`src/rtl/timer_scheduler.sv`:
```
// rtl/timer_scheduler.sv - round-robin scheduler sharing one timer among N_REQ requesters
// Grants one channel at a time, launches the timer and waits for expiry or watchdog abort.
module timer_scheduler #(
   parameter int N_REQ    = 4,
   parameter int CW       = 8,
   parameter int WD_SLACK = 8
) (
   input  logic               CLK,
   input  logic               RST,
   input  logic [N_REQ-1:0]   req,
   input  logic [N_REQ*CW-1:0] period,
   output logic [N_REQ-1:0]   grant,
   output logic               busy,
   output logic [N_REQ-1:0]   done,
   output logic [N_REQ-1:0]   err,
   output logic [CW-1:0]      timer_circle,
   output logic               start_flag,
   input  logic               timer_over
);

   localparam int PW = (N_REQ > 1) ? $clog2(N_REQ) : 1;

   localparam logic [2:0] S_IDLE  = 3'd0;
   localparam logic [2:0] S_START = 3'd1;
   localparam logic [2:0] S_WAIT  = 3'd2;
   localparam logic [2:0] S_DONE  = 3'd3;
   localparam logic [2:0] S_ERR   = 3'd4;

   logic [2:0]    state;
   logic [PW-1:0] ptr;
   logic [PW-1:0] gidx;
   logic [CW:0]   watchdog;

   logic          found;
   logic [PW-1:0] pick;

   // First requester at or after ptr, wrapping around.
   always_comb begin
      found = 1'b0;
      pick  = '0;
      for (int i = 0; i < N_REQ; i++) begin
         int j;
         j = int'(ptr) + i;
         if (j >= N_REQ) j = j - N_REQ;
         if (!found && req[j]) begin
            found = 1'b1;
            pick  = PW'(j);
         end
      end
   end

   always_ff @(posedge CLK) begin
      if (RST) begin
         state        <= S_IDLE;
         ptr          <= '0;
         gidx         <= '0;
         grant        <= '0;
         busy         <= 1'b0;
         done         <= '0;
         err          <= '0;
         start_flag   <= 1'b0;
         timer_circle <= '0;
         watchdog     <= '0;
      end else begin
         case (state)
            S_IDLE: begin
               if (found) begin
                  timer_circle <= period[int'(pick)*CW +: CW];
                  grant        <= N_REQ'(1) << pick;
                  gidx         <= pick;
                  busy         <= 1'b1;
                  state        <= S_START;
               end
            end
            S_START: begin
               // A zero period completes immediately without touching the timer.
               if (timer_circle == '0) begin
                  done  <= grant;
                  grant <= '0;
                  state <= S_DONE;
               end else begin
                  start_flag <= 1'b1;
                  watchdog   <= {1'b0, timer_circle} + (CW+1)'(WD_SLACK);
                  state      <= S_WAIT;
               end
            end
            S_WAIT: begin
               start_flag <= 1'b0;
               // Expiry takes precedence over a watchdog that reaches zero the same cycle.
               if (timer_over) begin
                  done  <= grant;
                  grant <= '0;
                  state <= S_DONE;
               end else if (watchdog == '0) begin
                  err   <= grant;
                  grant <= '0;
                  state <= S_ERR;
               end else begin
                  watchdog <= watchdog - 1'b1;
               end
            end
            S_DONE, S_ERR: begin
               done  <= '0;
               err   <= '0;
               busy  <= 1'b0;
               ptr   <= (gidx == PW'(N_REQ-1)) ? '0 : gidx + 1'b1;
               state <= S_IDLE;
            end
            default: begin
               state <= S_IDLE;
            end
         endcase
      end
   end

endmodule

```
`config.mk`:
```
export PLATFORM = asap7
export DESIGN_NAME = timer_scheduler
export DESIGN_NICKNAME = d
export VERILOG_FILES = /design/src/rtl/timer_scheduler.sv
export SDC_FILE = /design/constraint.sdc
export NUM_CORES = 1
export LEC_CHECK = 0
export BUFFER_PORTS_ARGS = -buffer_cell BUFx2_ASAP7_75t_R
export CAP_MARGIN = 15
export CELL_PAD_IN_SITES_DETAIL_PLACEMENT = 0
export CELL_PAD_IN_SITES_GLOBAL_PLACEMENT = 2
export CORE_MARGIN = 0.75
export CORE_UTILIZATION = 31
export CORNER = BC
export CTS_CLUSTER_SIZE = 25
export DETAILED_ROUTE_END_ITERATION = 8
export GPL_TIMING_DRIVEN = 0
export PLACE_DENSITY_LB_ADDON = 0.1
export SETUP_SLACK_MARGIN = 15.0
export SYNTH_ARGS = -nofsm -noshare
export SYNTH_HDL_FRONTEND = slang
export SYNTH_SLANG_ARGS = --single-unit
export TNS_END_PERCENT = 20
```
`constraint.sdc`:
```
# times in ps, capacitances in fF
create_clock -name CLK -period 190 [get_ports CLK]
set_input_delay 28.5 -clock CLK [delete_from_list [all_inputs] [get_ports CLK]]
set_output_delay 28.5 -clock CLK [all_outputs]
set_load 0.5 [all_outputs]
```
==> summary.md, run 1 <==
| Metric | Value |
|---|---|
| Die height | between 10 and 15 um |
| Crit path time final | 188 ps |
| Placement Cell Area | 41.2 um^2 |
| Worst-case vdd ir drop | approximately 14 mV |
| Final wirelength | roughly 840 um |
| Clock Skew | roughly 3.9 ps |
| WP data required | between 200 and 250 ps |
| Post-synth top flop | DFFHQNx1 |
| Pleak | just under 30 nW |
| Post-route design area | about 44 um^2 |
| Pwr Total | around 1.9 mW |
| Pin count of the biggest net entering global routing | 13 |
| Finished Layout Cells | between 400 and 500 |
| Grt total ovfl | 0 |
| Fmax achieved | between 5 and 6 GHz |
| TNS Setup | 0 ps |
| Vias in the first global route | 2785 |
| Core ar. | approximately 110 um^2 |
| ANT cells | 0 |
| Final Setup Violations | 0 |
| CTS clk-pin slew, worst paths | around 29 ps |
| Die Wd | ~12 um |
| Post-place setup slack | -31.0 ps |
| Pre-Repair DR Iteration Count | 2 |
| Routed length per instance | 1.89 um |
| CTS Sinks | 38 |
| Crit Path Max Fanout | 5 |
| CTS tree | built |
| Total global-route track usage | 0.0703 |
| # H-tree levels | 2 |
| Share of post-route cells with drive strength above 1 | 0.469 |
| Vias/cell | roughly 6.4 |
| Internal power | between 1 and 1.5 mW |
| Seq/Total Area, Yosys | 0.319 |
| Fin crit share | 0.988 |
| Type of origin of the critical path | register |
| Total of max-cap violations | 0 |
| Max-slew headroom | 0.867 |
| First-pass GRT wire length | between 1000 and 1500 um |
| Yosys warning total | 1 |
| Tightest Hold Check Type | in2reg |
| Switching part of the total power | 0.395 |
| Power Density | 43700 nW/um^2 |
| WHS | ~11 ps |
| Wire length on M2 | about 380 um |
| ANT nets after route | 0 |
| Row count | 38 |
| CP arrival | around 220 ps |
| Clock buffer depth | 2 |
| Drc violations | 0 |
| Kind of critical path | reg2reg |
| Unrepaired setup endpoints after global routing | true |
| Sw power | about 0.76 mW |
| Initial DRC Count | 82 |
| Syn Nets | around 320 |
| Final worst slack | between 2 and 2.5 ps |
| Fin nets | slightly above 400 |
| Post-Synthesis Cells | 283 |
| WL M3 | roughly 380 um |
| Die area | between 100 and 150 um^2 |
| Synth unique cells | 35 |
| Status | finished, final reports clean |
| Filler Cell Count | between 600 and 700 |
| Placer Congestion | 0.553 |
| Root buffer cell | BUFx2 |
| Top sig layer | M5 |
| M4 WL | about 55 um |
| Post-synthesis sequential element count | 38 |
| Synth area leader | DFFHQNx1 |
| Synth Cell Area | 34.7 um^2 |
| Comb pwr share | 0.610 |
| Final core occ | 0.409 |
| Clock power frac | 0.099 |
| Area contributors post-synth | DFFHQNx1, AND2x2, AO22x1, AO21x1, AND3x1 |
| Vias after detailed routing | between 2000 and 3000 |
| Port Buf Inserts | 59 |
| Actual transition at the worst max-transition pin | about 42 ps |
| P&R area growth vs syn | 27.4% |
| Placed Cells | ~420 |
| CP endpoint kind | register |
| Hold_buf cts | 0 |
| Sequential share of power | 0.290 |
| Initial core utilization | 0.321 |
| DP Wirelength | around 650 um |
| Internal reg-to-reg setup slack | approximately 2.2 ps |
| Post-synth top area share | 0.319 |
| Final hold vios | 0 |
| Syn_area_per_cell | roughly 0.12 um^2 |
| Total CTS buffers | 5 |
| I/O pins | between 60 and 70 |
| Asr flop ratio synth | 0 |
| Skew-Pair Late Insertion Delay | around 40 ps |
| Slew Limit Fails | 0 |
==> cell type report <==
cell class,count,area [um^2],share of cell area
multi-input cells,193,21.1,0.477
well taps,76,2.22,0.0502
flip-flops and latches,38,11.2,0.253
plain buffers,13,1.31,0.0297
repair buffers,76,5.90,0.134
clock buffers,7,0.671,0.0152
inverters,39,1.75,0.0396
clock inverters,1,0.102,0.00231
==> Yosys cell counts (all sizes together) (8+ instances only) <==
| master | n |
|---|---|
| INV | 39 |
| DFFHQN | 38 |
| AND2 | 25 |
| AO21 | 23 |
| AND3 | 20 |
| AO22 | 16 |
| OA211 | 15 |
| BUF | 13 |
| NAND2 | 13 |
| OR3 | 11 |
| AO221 | 10 |
| AOI21 | 8 |
==> kinds of logic (layout without fill, tap and decap cells) <==
family	count (synthesis)	in the layout	synth area share
AND/OR/NAND/NOR	95	95	0.260
XOR/XNOR	3	3	0.0139
AO/OA/AOI/OAI	95	95	0.323
buffers and inverters	52	136	0.0836
flip-flops	38	38	0.319
==> sequential cells by signal (all words and copies together) (netlist names) <==
name,count
busy,1
done,4
err,4
gidx,2
grant,4
ptr,2
start_flag,1
state,3
timer_circle,8
watchdog,9
==> routing by layer <==
layer | up-vias | track usage
M1 | 1191 | -
M2 | 1522 | 0.171
M3 | 118 | 0.129
M4 | 25 | 0.0257
M5 | 0 | 0.0187
M6 | 0 | 0
M7 | - | 0
==> final timing paths <==
check | from | endpoint | cells after the start
max | ptr[1] | grant[3] | 6
max reg2reg | ptr[1] | grant[3] | 6
min | RST | grant[3] | 3
min reg2reg | grant[2] | done[2] | 2
==> timing repair <==
action | CTS | global route
resized for setup | 14 | 10
pin swaps | 11 | 15
setup buffers | 16 | 0
gates cloned | 1 | 0
setup endpoints to repair | 33 | 31
==> critical path, stage by stage, from the launching register on <==
cell and delay [ps]:
DFFHQNx2 51, AND2x2 18, AO21x1 19, AO221x1 30
BUFx6f 17, OR5x1 35, OAI21x1 10
==> cell usage in the layout, fill, tap and decap left out, types with 4 or more instances in the layout <==
cell	n
AO22x1	16
OR2x2	4
NOR2x1	6
OA21x2	5
AND3x1	17
AND2x2	24
BUFx2	70
OA211x2	15
AO32x1	4
OAI21x1	7
AO21x1	22
BUFx3	18
AO221x1	10
AND4x1	4
DFFHQNx2	6
AOI21x1	8
DFFHQNx1	32
OR4x1	5
NAND2x1	12
BUFx6f	6
OR3x1	8
INVx1	37
==> power by group through the flow <==
| stage | combinational [mW] | sequential (mW) | clock [mW] |
|---|---|---|---|
| floorplan | 0.834 | 0.567 | 0 |
| global placement | 1.01 | 0.582 | 0 |
| detailed placement | 1.00 | 0.582 | 0 |
| CTS | 1.17 | 0.560 | 0.197 |
| global route | 1.24 | 0.568 | 0.206 |
| finish | 1.18 | 0.561 | 0.192 |
(Power assumes the default switching activity.)
==> run 2: changes to the inputs <==
ABC_AREA = 1   (was default)
CORE_UTILIZATION = 38   (was 31)
MAX_ROUTING_LAYER = M5   (was default)
clock period = 225 ps   (was 190 ps; I/O delays follow)
==> run 2 against run 1 <==
  * The flow now finishes with violations (negative setup slack)
  * Total power up 6.9%
  * Sequential power down 20%
  * Setup slack worse by 20 ps
  * Highest routed layer unchanged
  * Critical endpoint is now timer_circle[5]
  * Largest cell class unchanged
  * Largest power group unchanged
==> summary.md, run 2 <==
| Metric | Value |
|---|---|
| Actual transition at the worst max-transition pin | 54.9 ps (was 42.5 ps) |
| P&R area growth vs syn | 24.7% (was 27.4%) |
| Worst path slowest cell | DFFHQNx2 (unchanged) |
| Die height | 12.1 um (about the same) |
| CTS clk-pin slew, worst paths | 29 ps (about the same) |
| Clock Skew | 4.50 ps (was 3.94 ps) |
| Synth Cell Area | 42.4 um^2 (was 34.7 um^2) |
| Most common cell after layout, fill and taps aside | BUFx2 (unchanged) |
| Largest Register | watchdog (unchanged) |
| Port Buf Inserts | 59 (unchanged) |
| Finished Layout Cells | 526 (was 443) |
| CP arrival | 270 ps (was 221 ps) |
| Die area | 145 um^2 (was 146 um^2) |
| Initial DRC Count | 32 (was 82) |
| Row count | 38 (unchanged) |
| Kind of critical path | reg2reg (unchanged) |
| CTS Sinks | 38 (unchanged) |
| I/O pins | 61 (unchanged) |
| Synth unique cells | 27 (was 35) |
| FF-to-FF path depth | 11 (was 6) |
| Total of max-cap violations | 0 (unchanged) |
| Max reg flops | 9 (unchanged) |
| Failing checks | negative setup slack |
| Root buffer cell | BUFx2 (unchanged) |
| Crit-path cells | BUFx6f -> XOR2x2 -> OAI21x1 -> NAND2x1 -> NOR2x1 -> OAI21x1 -> BUFx6f -> NAND2x1 -> AOI21x1 -> OAI21x1 -> AOI21x1 (was AND2x2 -> AO21x1 -> AO221x1 -> BUFx6f -> OR5x1 -> OAI21x1) |
| Post-synthesis sequential element count | 38 (unchanged) |
| Drc violations | 0 (unchanged) |
| Hold Path Stages | 3 (unchanged) |
| Status | finished with violations (was finished, final reports clean) |
| CTS tree | built (unchanged) |
| Routed length per instance | 1.66 um (was 1.89 um) |
| WP data required | 253 ps (was 223 ps) |
| Most frequent cells in the layout | BUFx2, INVx1, AOI21x1 (was BUFx2, INVx1, DFFHQNx1) |
| Most used cell along the critical path | OAI21x1 |
| Synth area leader | DFFHQNx1 (unchanged) |
| Crit path time final | 242 ps (was 188 ps) |
| Vias/cell | 6.12 (was 6.45) |
| Pre-Repair DR Iteration Count | 5 (was 2) |
| Final hold vios | 0 (unchanged) |
| Final worst slack | -17.4 ps (was 2.23 ps) |
| Total CTS buffers | 5 (unchanged) |
| Largest regs | watchdog: 9 flops, timer_circle: 8 flops (unchanged) |
| List of most frequent post-synthesis cells | INVx1, AOI21x1, NAND2x1 (was INVx1, DFFHQNx1, AND2x2) |
| Final core occ | 0.489 (was 0.409) |
| Fin crit share | 1.08 (was 0.988) |
| Placer Congestion | 0.618 (was 0.553) |
| Count leader, synth | INVx1 (unchanged) |
| Pwr Total | 2.07 mW (was 1.93 mW) |
| CP endpoint kind | register (unchanged) |
| Final wirelength | 871 um (was 837 um) |
| Die Wd | 12.1 um (about the same) |
| ANT cells | 0 (unchanged) |
| First-pass GRT wire length | 1460 um (was 1340 um) |
| End of the worst hold path | gidx[1] (was grant[3]) |
| Asr flop ratio synth | 0 (unchanged) |
| Type of origin of the critical path | register (unchanged) |
| Area contributors post-synth | DFFHQNx1, AOI21x1, NAND2x1, NOR2x1, NAND3x1 (was DFFHQNx1, AND2x2, AO22x1, AO21x1, AND3x1) |
| DP Wirelength | 683 um (was 649 um) |
| Crit Path Max Fanout | 8 (was 5) |
| R2R Path End | timer_circle[5] (was grant[3]) |
| Clock buffer depth | 2 (unchanged) |
| Final Setup Violations | 17 (was 0) |
| Syn_area_per_cell | 0.116 um^2 (was 0.123 um^2) |
| Slew Limit Fails | 0 (unchanged) |
| Unrepaired setup endpoints after global routing | true (unchanged) |
| Post-synth top area share | 0.261 (was 0.319) |
| Placed Cells | 501 (was 418) |
| Pin count of the biggest net entering global routing | 13 (unchanged) |
| Min-delay src | RST (unchanged) |
| Fin nets | 488 (was 405) |
| Syn Nets | 405 (was 322) |
| Core ar. | 108 um^2 (unchanged) |
| Post-Synthesis Cells | 366 (was 283) |
| Internal reg-to-reg setup slack | -17 ps (was 2 ps) |
| Initial core utilization | 0.392 (was 0.321) |
| Seq/Total Area, Yosys | 0.261 (was 0.319) |
| Grt total ovfl | 0 (unchanged) |
| Vias in the first global route | 3259 (was 2785) |
| Pleak | 34.7 nW (was 28.9 nW) |
| Tightest Hold Check Type | in2reg (unchanged) |
| Vias after detailed routing | 3218 (was 2856) |
| CP max stage delay | 53 ps (was 51 ps) |
| Max-slew headroom | 0.829 (was 0.867) |
| Power Density | 39100 nW/um^2 (was 43700 nW/um^2) |
| Total global-route track usage | 0.0989 (was 0.0703) |
| ANT nets after route | 0 (unchanged) |
| Share of post-route cells with drive strength above 1 | 0.384 (was 0.469) |
| Post-synth top flop | DFFHQNx1 (unchanged) |
| Skew-Pair Late Insertion Delay | 41 ps (was 40 ps) |
| Worst-case vdd ir drop | 13.5 mV (was 14.2 mV) |
| Yosys warning total | 1 (unchanged) |
| Fmax achieved | 4.13 GHz (was 5.33 GHz) |
| # H-tree levels | 2 (unchanged) |
| Reg2Reg Launch Point | ptr[0] (was ptr[1]) |
-- run 2: cells by family after synthesis --
family	after synthesis	share of synthesized area
buffers and inverters	69	0.0877
xor gates and xnor gates	6	0.0227
and+or+nand+nor	131	0.312
DFF	38	0.261
AOI/OAI and AO/OA	122	0.316
-- run 2: worst max path at each step --
stage / start / end / slack (ps) / depth (start not counted)
6_report: ptr[0] / timer_circle[5] / -17 / 11
4_1_cts: ptr[0] / timer_circle[4] / -22 / 11
3_3_place_gp: ptr[0] / err[3] / -50 / 12
2_1_floorplan: ptr[0] / timer_circle[0] / -26 / 12
3_5_place_dp: ptr[0] / err[3] / -50 / 12
5_1_grt: ptr[0] / timer_circle[5] / -26 / 11
-- run 2: per-stage QoR --
step,area (um^2),worst slack (ps),setup TNS [ps],hold WS (ps)
after detailed placement,49.0,-50.1,-812,45.9
after floorplan,42.5,-26.3,-409,43.3
after CTS,52.2,-22.3,-315,11.2
after global placement,49.0,-49.7,-806,45.3
final,52.8,-17.4,-206,12.8
after global routing,52.8,-26.3,-353,10.6
-- run 2: layout make-up --
| cell class | count | area [um^2] |
|---|---|---|
| Tap cell | 76 | 2.22 |
| Sequential cell | 38 | 11.1 |
| Clock buffer | 8 | 1.15 |
| Timing Repair Buffer | 76 | 5.96 |
| Fill cell | 668 | 55.2 |
| Multi-Input combinational cell | 259 | 28.2 |
| Inverter | 52 | 2.38 |
| Buffer | 17 | 1.85 |
-- run 2: metal layers --
layer  global-route usage  up-vias  wire length (um)
M1                      -     1373                 -
M2                  0.178     1683               385
M3                  0.149      124               418
M4                 0.0166       38                36
M5                 0.0250        0                29
M6                      -        0                 0
M7                      -        -                 0
-- run 2: what timing repair did --
action / in CTS / in global routing
cloned: 2 / 0
setup buffers: 13 / 2
endpoints found under the hold margin: 0 / 0
hold buffers: 0 / 0
setup endpoints to repair: 23 / 26
pin swaps: 18 / 8
resized for setup: 24 / 13
-- run 2: report_power, final --
part / switching [mW] / leakage (nW) / internal (mW)
Sequential: 0.0602 / 6.23 / 0.386
Combinational: 0.786 / 27.5 / 0.612
Clock: 0.0915 / 0.989 / 0.130
Total: 0.938 / 34.7 / 1.13
-- run 2: worst max-delay path: cells and delay by family (launching register included) --
| family | cells | cell delay [ps] |
|---|---|---|
| AOI/OAI and AO/OA | 5 | 63 |
| buffers and inverters | 2 | 42 |
| DFF | 1 | 53 |
| and+or+nand+nor | 3 | 38 |
| xor gates and xnor gates | 1 | 29 |
==> run 3: changes to the inputs <==
PLACE_DENSITY = 0.92   (was default)
PLACE_DENSITY_LB_ADDON = default   (was 0.1)
==> run 3 against run 2 <==
  * The run still ends with negative setup slack unresolved
  * Worst hold slack improved by 2.5 ps
  * Sequential share of layout area increased by 0.15 points
  * Register-to-register slack about the same
  * Highest routed layer unchanged
==> summary.md, run 3 (synthesized netlist as in run 2, its figures left out) <==
| Metric | Value |
|---|---|
| Register area | 11.1 um^2 (unchanged) |
| Slew Limit Fails | 0 (unchanged) |
| Internal reg-to-reg setup slack | -16 ps (was -17 ps) |
| Fin crit share | 1.07 (was 1.08) |
| Final Setup Violations | 17 (unchanged) |
| CP endpoint kind | register (unchanged) |
| Skew-Pair Late Insertion Delay | 39 ps (was 41 ps) |
| CP max stage delay | 53 ps (about the same) |
| ANT nets after route | 0 (unchanged) |
| Most common cell after layout, fill and taps aside | BUFx2 (unchanged) |
| Drc violations | 0 (unchanged) |
| Fmax achieved | 4.14 GHz (was 4.13 GHz) |
| Unrepaired setup endpoints after global routing | true (unchanged) |
| Port Buf Inserts | 59 (unchanged) |
| Status | finished with violations (unchanged) |
| Vias in the first global route | 3292 (was 3259) |
| Comb pwr share | 0.696 (was 0.677) |
| CP Buf/Inv Count | 2 (unchanged) |
| Sequential share of power | 0.223 (was 0.216) |
| Max reg flops | 9 (unchanged) |
| Placer Congestion | 0.617 (was 0.618) |
| Final wirelength | 842 um (was 871 um) |
| Total of max-cap violations | 0 (unchanged) |
| Die area | 145 um^2 (unchanged) |
| DP Wirelength | 673 um (was 683 um) |
| Worst-case vdd ir drop | 11.0 mV (was 13.5 mV) |
| Crit Path Max Fanout | 8 (unchanged) |
| Row count | 38 (unchanged) |
| CTS tree | built (unchanged) |
| Switching part of the total power | 0.468 (was 0.454) |
| Initial core utilization | 0.392 (unchanged) |
| Kind of critical path | reg2reg (unchanged) |
| Sw power | 0.936 mW (was 0.938 mW) |
| Crit path time final | 241 ps (was 242 ps) |
| End of the worst hold path | done[0] (was gidx[1]) |
| Tightest Hold Check Type | in2reg (unchanged) |
| ANT cells | 0 (unchanged) |
| CTS clk-pin slew, worst paths | 25 ps (was 29 ps) |
| P&R area growth vs syn | 23.8% (was 24.7%) |
| Share of post-route cells with drive strength above 1 | 0.391 (was 0.384) |
| WP data required | 253 ps (about the same) |
| Vias after detailed routing | 3211 (was 3218) |
| Type of origin of the critical path | register (unchanged) |
| Failing checks | negative setup slack (unchanged) |
| Worst path slowest cell | DFFHQNx2 (unchanged) |
| Routed length per instance | 1.61 um (was 1.66 um) |
| TNS Setup | -222 ps (was -206 ps) |
| R2R Path End | timer_circle[2] (was timer_circle[5]) |
| Pre-Repair DR Iteration Count | 4 (was 5) |
| Fin nets | 486 (was 488) |
| Clock Skew | 3.28 ps (was 4.50 ps) |
| Crit-path cells | BUFx6f -> XOR2x2 -> OAI21x1 -> NAND2x1 -> NOR2x1 -> OAI21x1 -> BUFx6f -> NAND2x1 -> AOI21x1 -> OAI21x1 -> AOI21x1 (unchanged) |
| Reg2Reg Launch Point | ptr[0] (unchanged) |
| Die Wd | 12.1 um (unchanged) |
| Initial DRC Count | 28 (was 32) |
| Total CTS buffers | 5 (unchanged) |
| Most used cell along the critical path | OAI21x1 (unchanged) |
| Power Density | 38100 nW/um^2 (was 39100 nW/um^2) |
| CP arrival | 269 ps (was 270 ps) |
| Final worst slack | -16.3 ps (was -17.4 ps) |
| Pwr Total | 2.00 mW (was 2.07 mW) |
| Pleak | 34.2 nW (was 34.7 nW) |
| Final core occ | 0.486 (was 0.489) |
| Internal power | 1.06 mW (was 1.13 mW) |
| Filler Cell Count | 609 (was 668) |
| WHS | 15.3 ps (was 12.8 ps) |
| CTS Sinks | 38 (unchanged) |
| Core ar. | 108 um^2 (unchanged) |
| Crit path max-delay family | compound AO/OA/AOI/OAI gates (unchanged) |
| Clock buffer depth | 2 (unchanged) |
| Actual transition at the worst max-transition pin | 56.4 ps (was 54.9 ps) |
| Multi-input combinational cell area | 28.5 um^2 (was 28.2 um^2) |
| Vias/cell | 6.13 (was 6.12) |
| Max-slew headroom | 0.824 (was 0.829) |
| Die height | 12.1 um (unchanged) |
| Largest Register | watchdog (unchanged) |
| Grt total ovfl | 0 (unchanged) |
| Hold Path Stages | 3 (unchanged) |
| Clock power frac | 0.080 (was 0.107) |
| Root buffer cell | BUFx2 (unchanged) |
| FF-to-FF path depth | 11 (unchanged) |
| Final hold vios | 0 (unchanged) |
| Min-delay src | RST (unchanged) |
| Pin count of the biggest net entering global routing | 12 (was 13) |
| Most frequent cells in the layout | BUFx2, INVx1, AOI21x1 (unchanged) |
| Post-place setup slack | -47.7 ps (was -50.1 ps) |
| Total global-route track usage | 0.0937 (was 0.0989) |
| # H-tree levels | 2 (unchanged) |
| I/O pins | 61 (unchanged) |
| Largest regs | watchdog: 9 flops, timer_circle: 8 flops (unchanged) |
| First-pass GRT wire length | 1420 um (was 1460 um) |
run 3: final cells by class:
class                      instances  area share
inverter                          52      0.0453
multi-input combinational        259       0.543
tap                               76      0.0422
timing repair buffer              74       0.109
sequential                        38       0.212
clock buffer                       8      0.0150
buffer                            17      0.0342
run 3: power by group through the flow:
stage / Combinational (mW) / Sequential, mW / Clock (mW)
finish: 1.39 / 0.447 / 0.160
CTS: 1.38 / 0.447 / 0.164
detailed placement: 1.26 / 0.457 / 0
floorplan: 1.10 / 0.449 / 0
global route: 1.46 / 0.452 / 0.170
global placement: 1.25 / 0.456 / 0
run 3: metal layers:
metal,wire (um),share of wire,global-route usage
M2,360,0.43,0.167
M3,406,0.48,0.146
M4,48,0.057,0.0166
M5,27,0.032,0.0189
M6,0,0,-
M7,0,0,-
run 3: worst max-delay path by stage:
| stage | from | endpoint | cells past startpoint |
|---|---|---|---|
| after CTS | ptr[0] | grant[1] | 12 |
| after global routing | ptr[0] | timer_circle[4] | 11 |
| final | ptr[0] | timer_circle[2] | 11 |
| after floorplan | ptr[0] | timer_circle[0] | 12 |
| after global placement | ptr[0] | err[0] | 12 |
| after detailed placement | ptr[0] | timer_circle[6] | 13 |
run 3: worst reg2reg max path: cells and delay by family (launching register included):
family,cells,stage delay (ps)
flops,1,53
simple gates,3,40
xor+xnor,1,31
buf+inv,2,43
compound gates,5,63
run 3: through the flow:
step                instances  area (um^2)
floorplan                 366         42.5
global placement          501         49.0
detailed placement        501         49.0
CTS                       524         52.1
global route              524         52.5
finish                    524         52.5
run 3: what timing repair did:
item / 4_1_cts / 5_1_grt
endpoints found under the setup margin: 23 / 24
pin swaps: 15 / 8
setup buffers: 13 / 0
hold buffers: 0 / 0
gates resized for setup: 28 / 11
gates cloned: 2 / 0
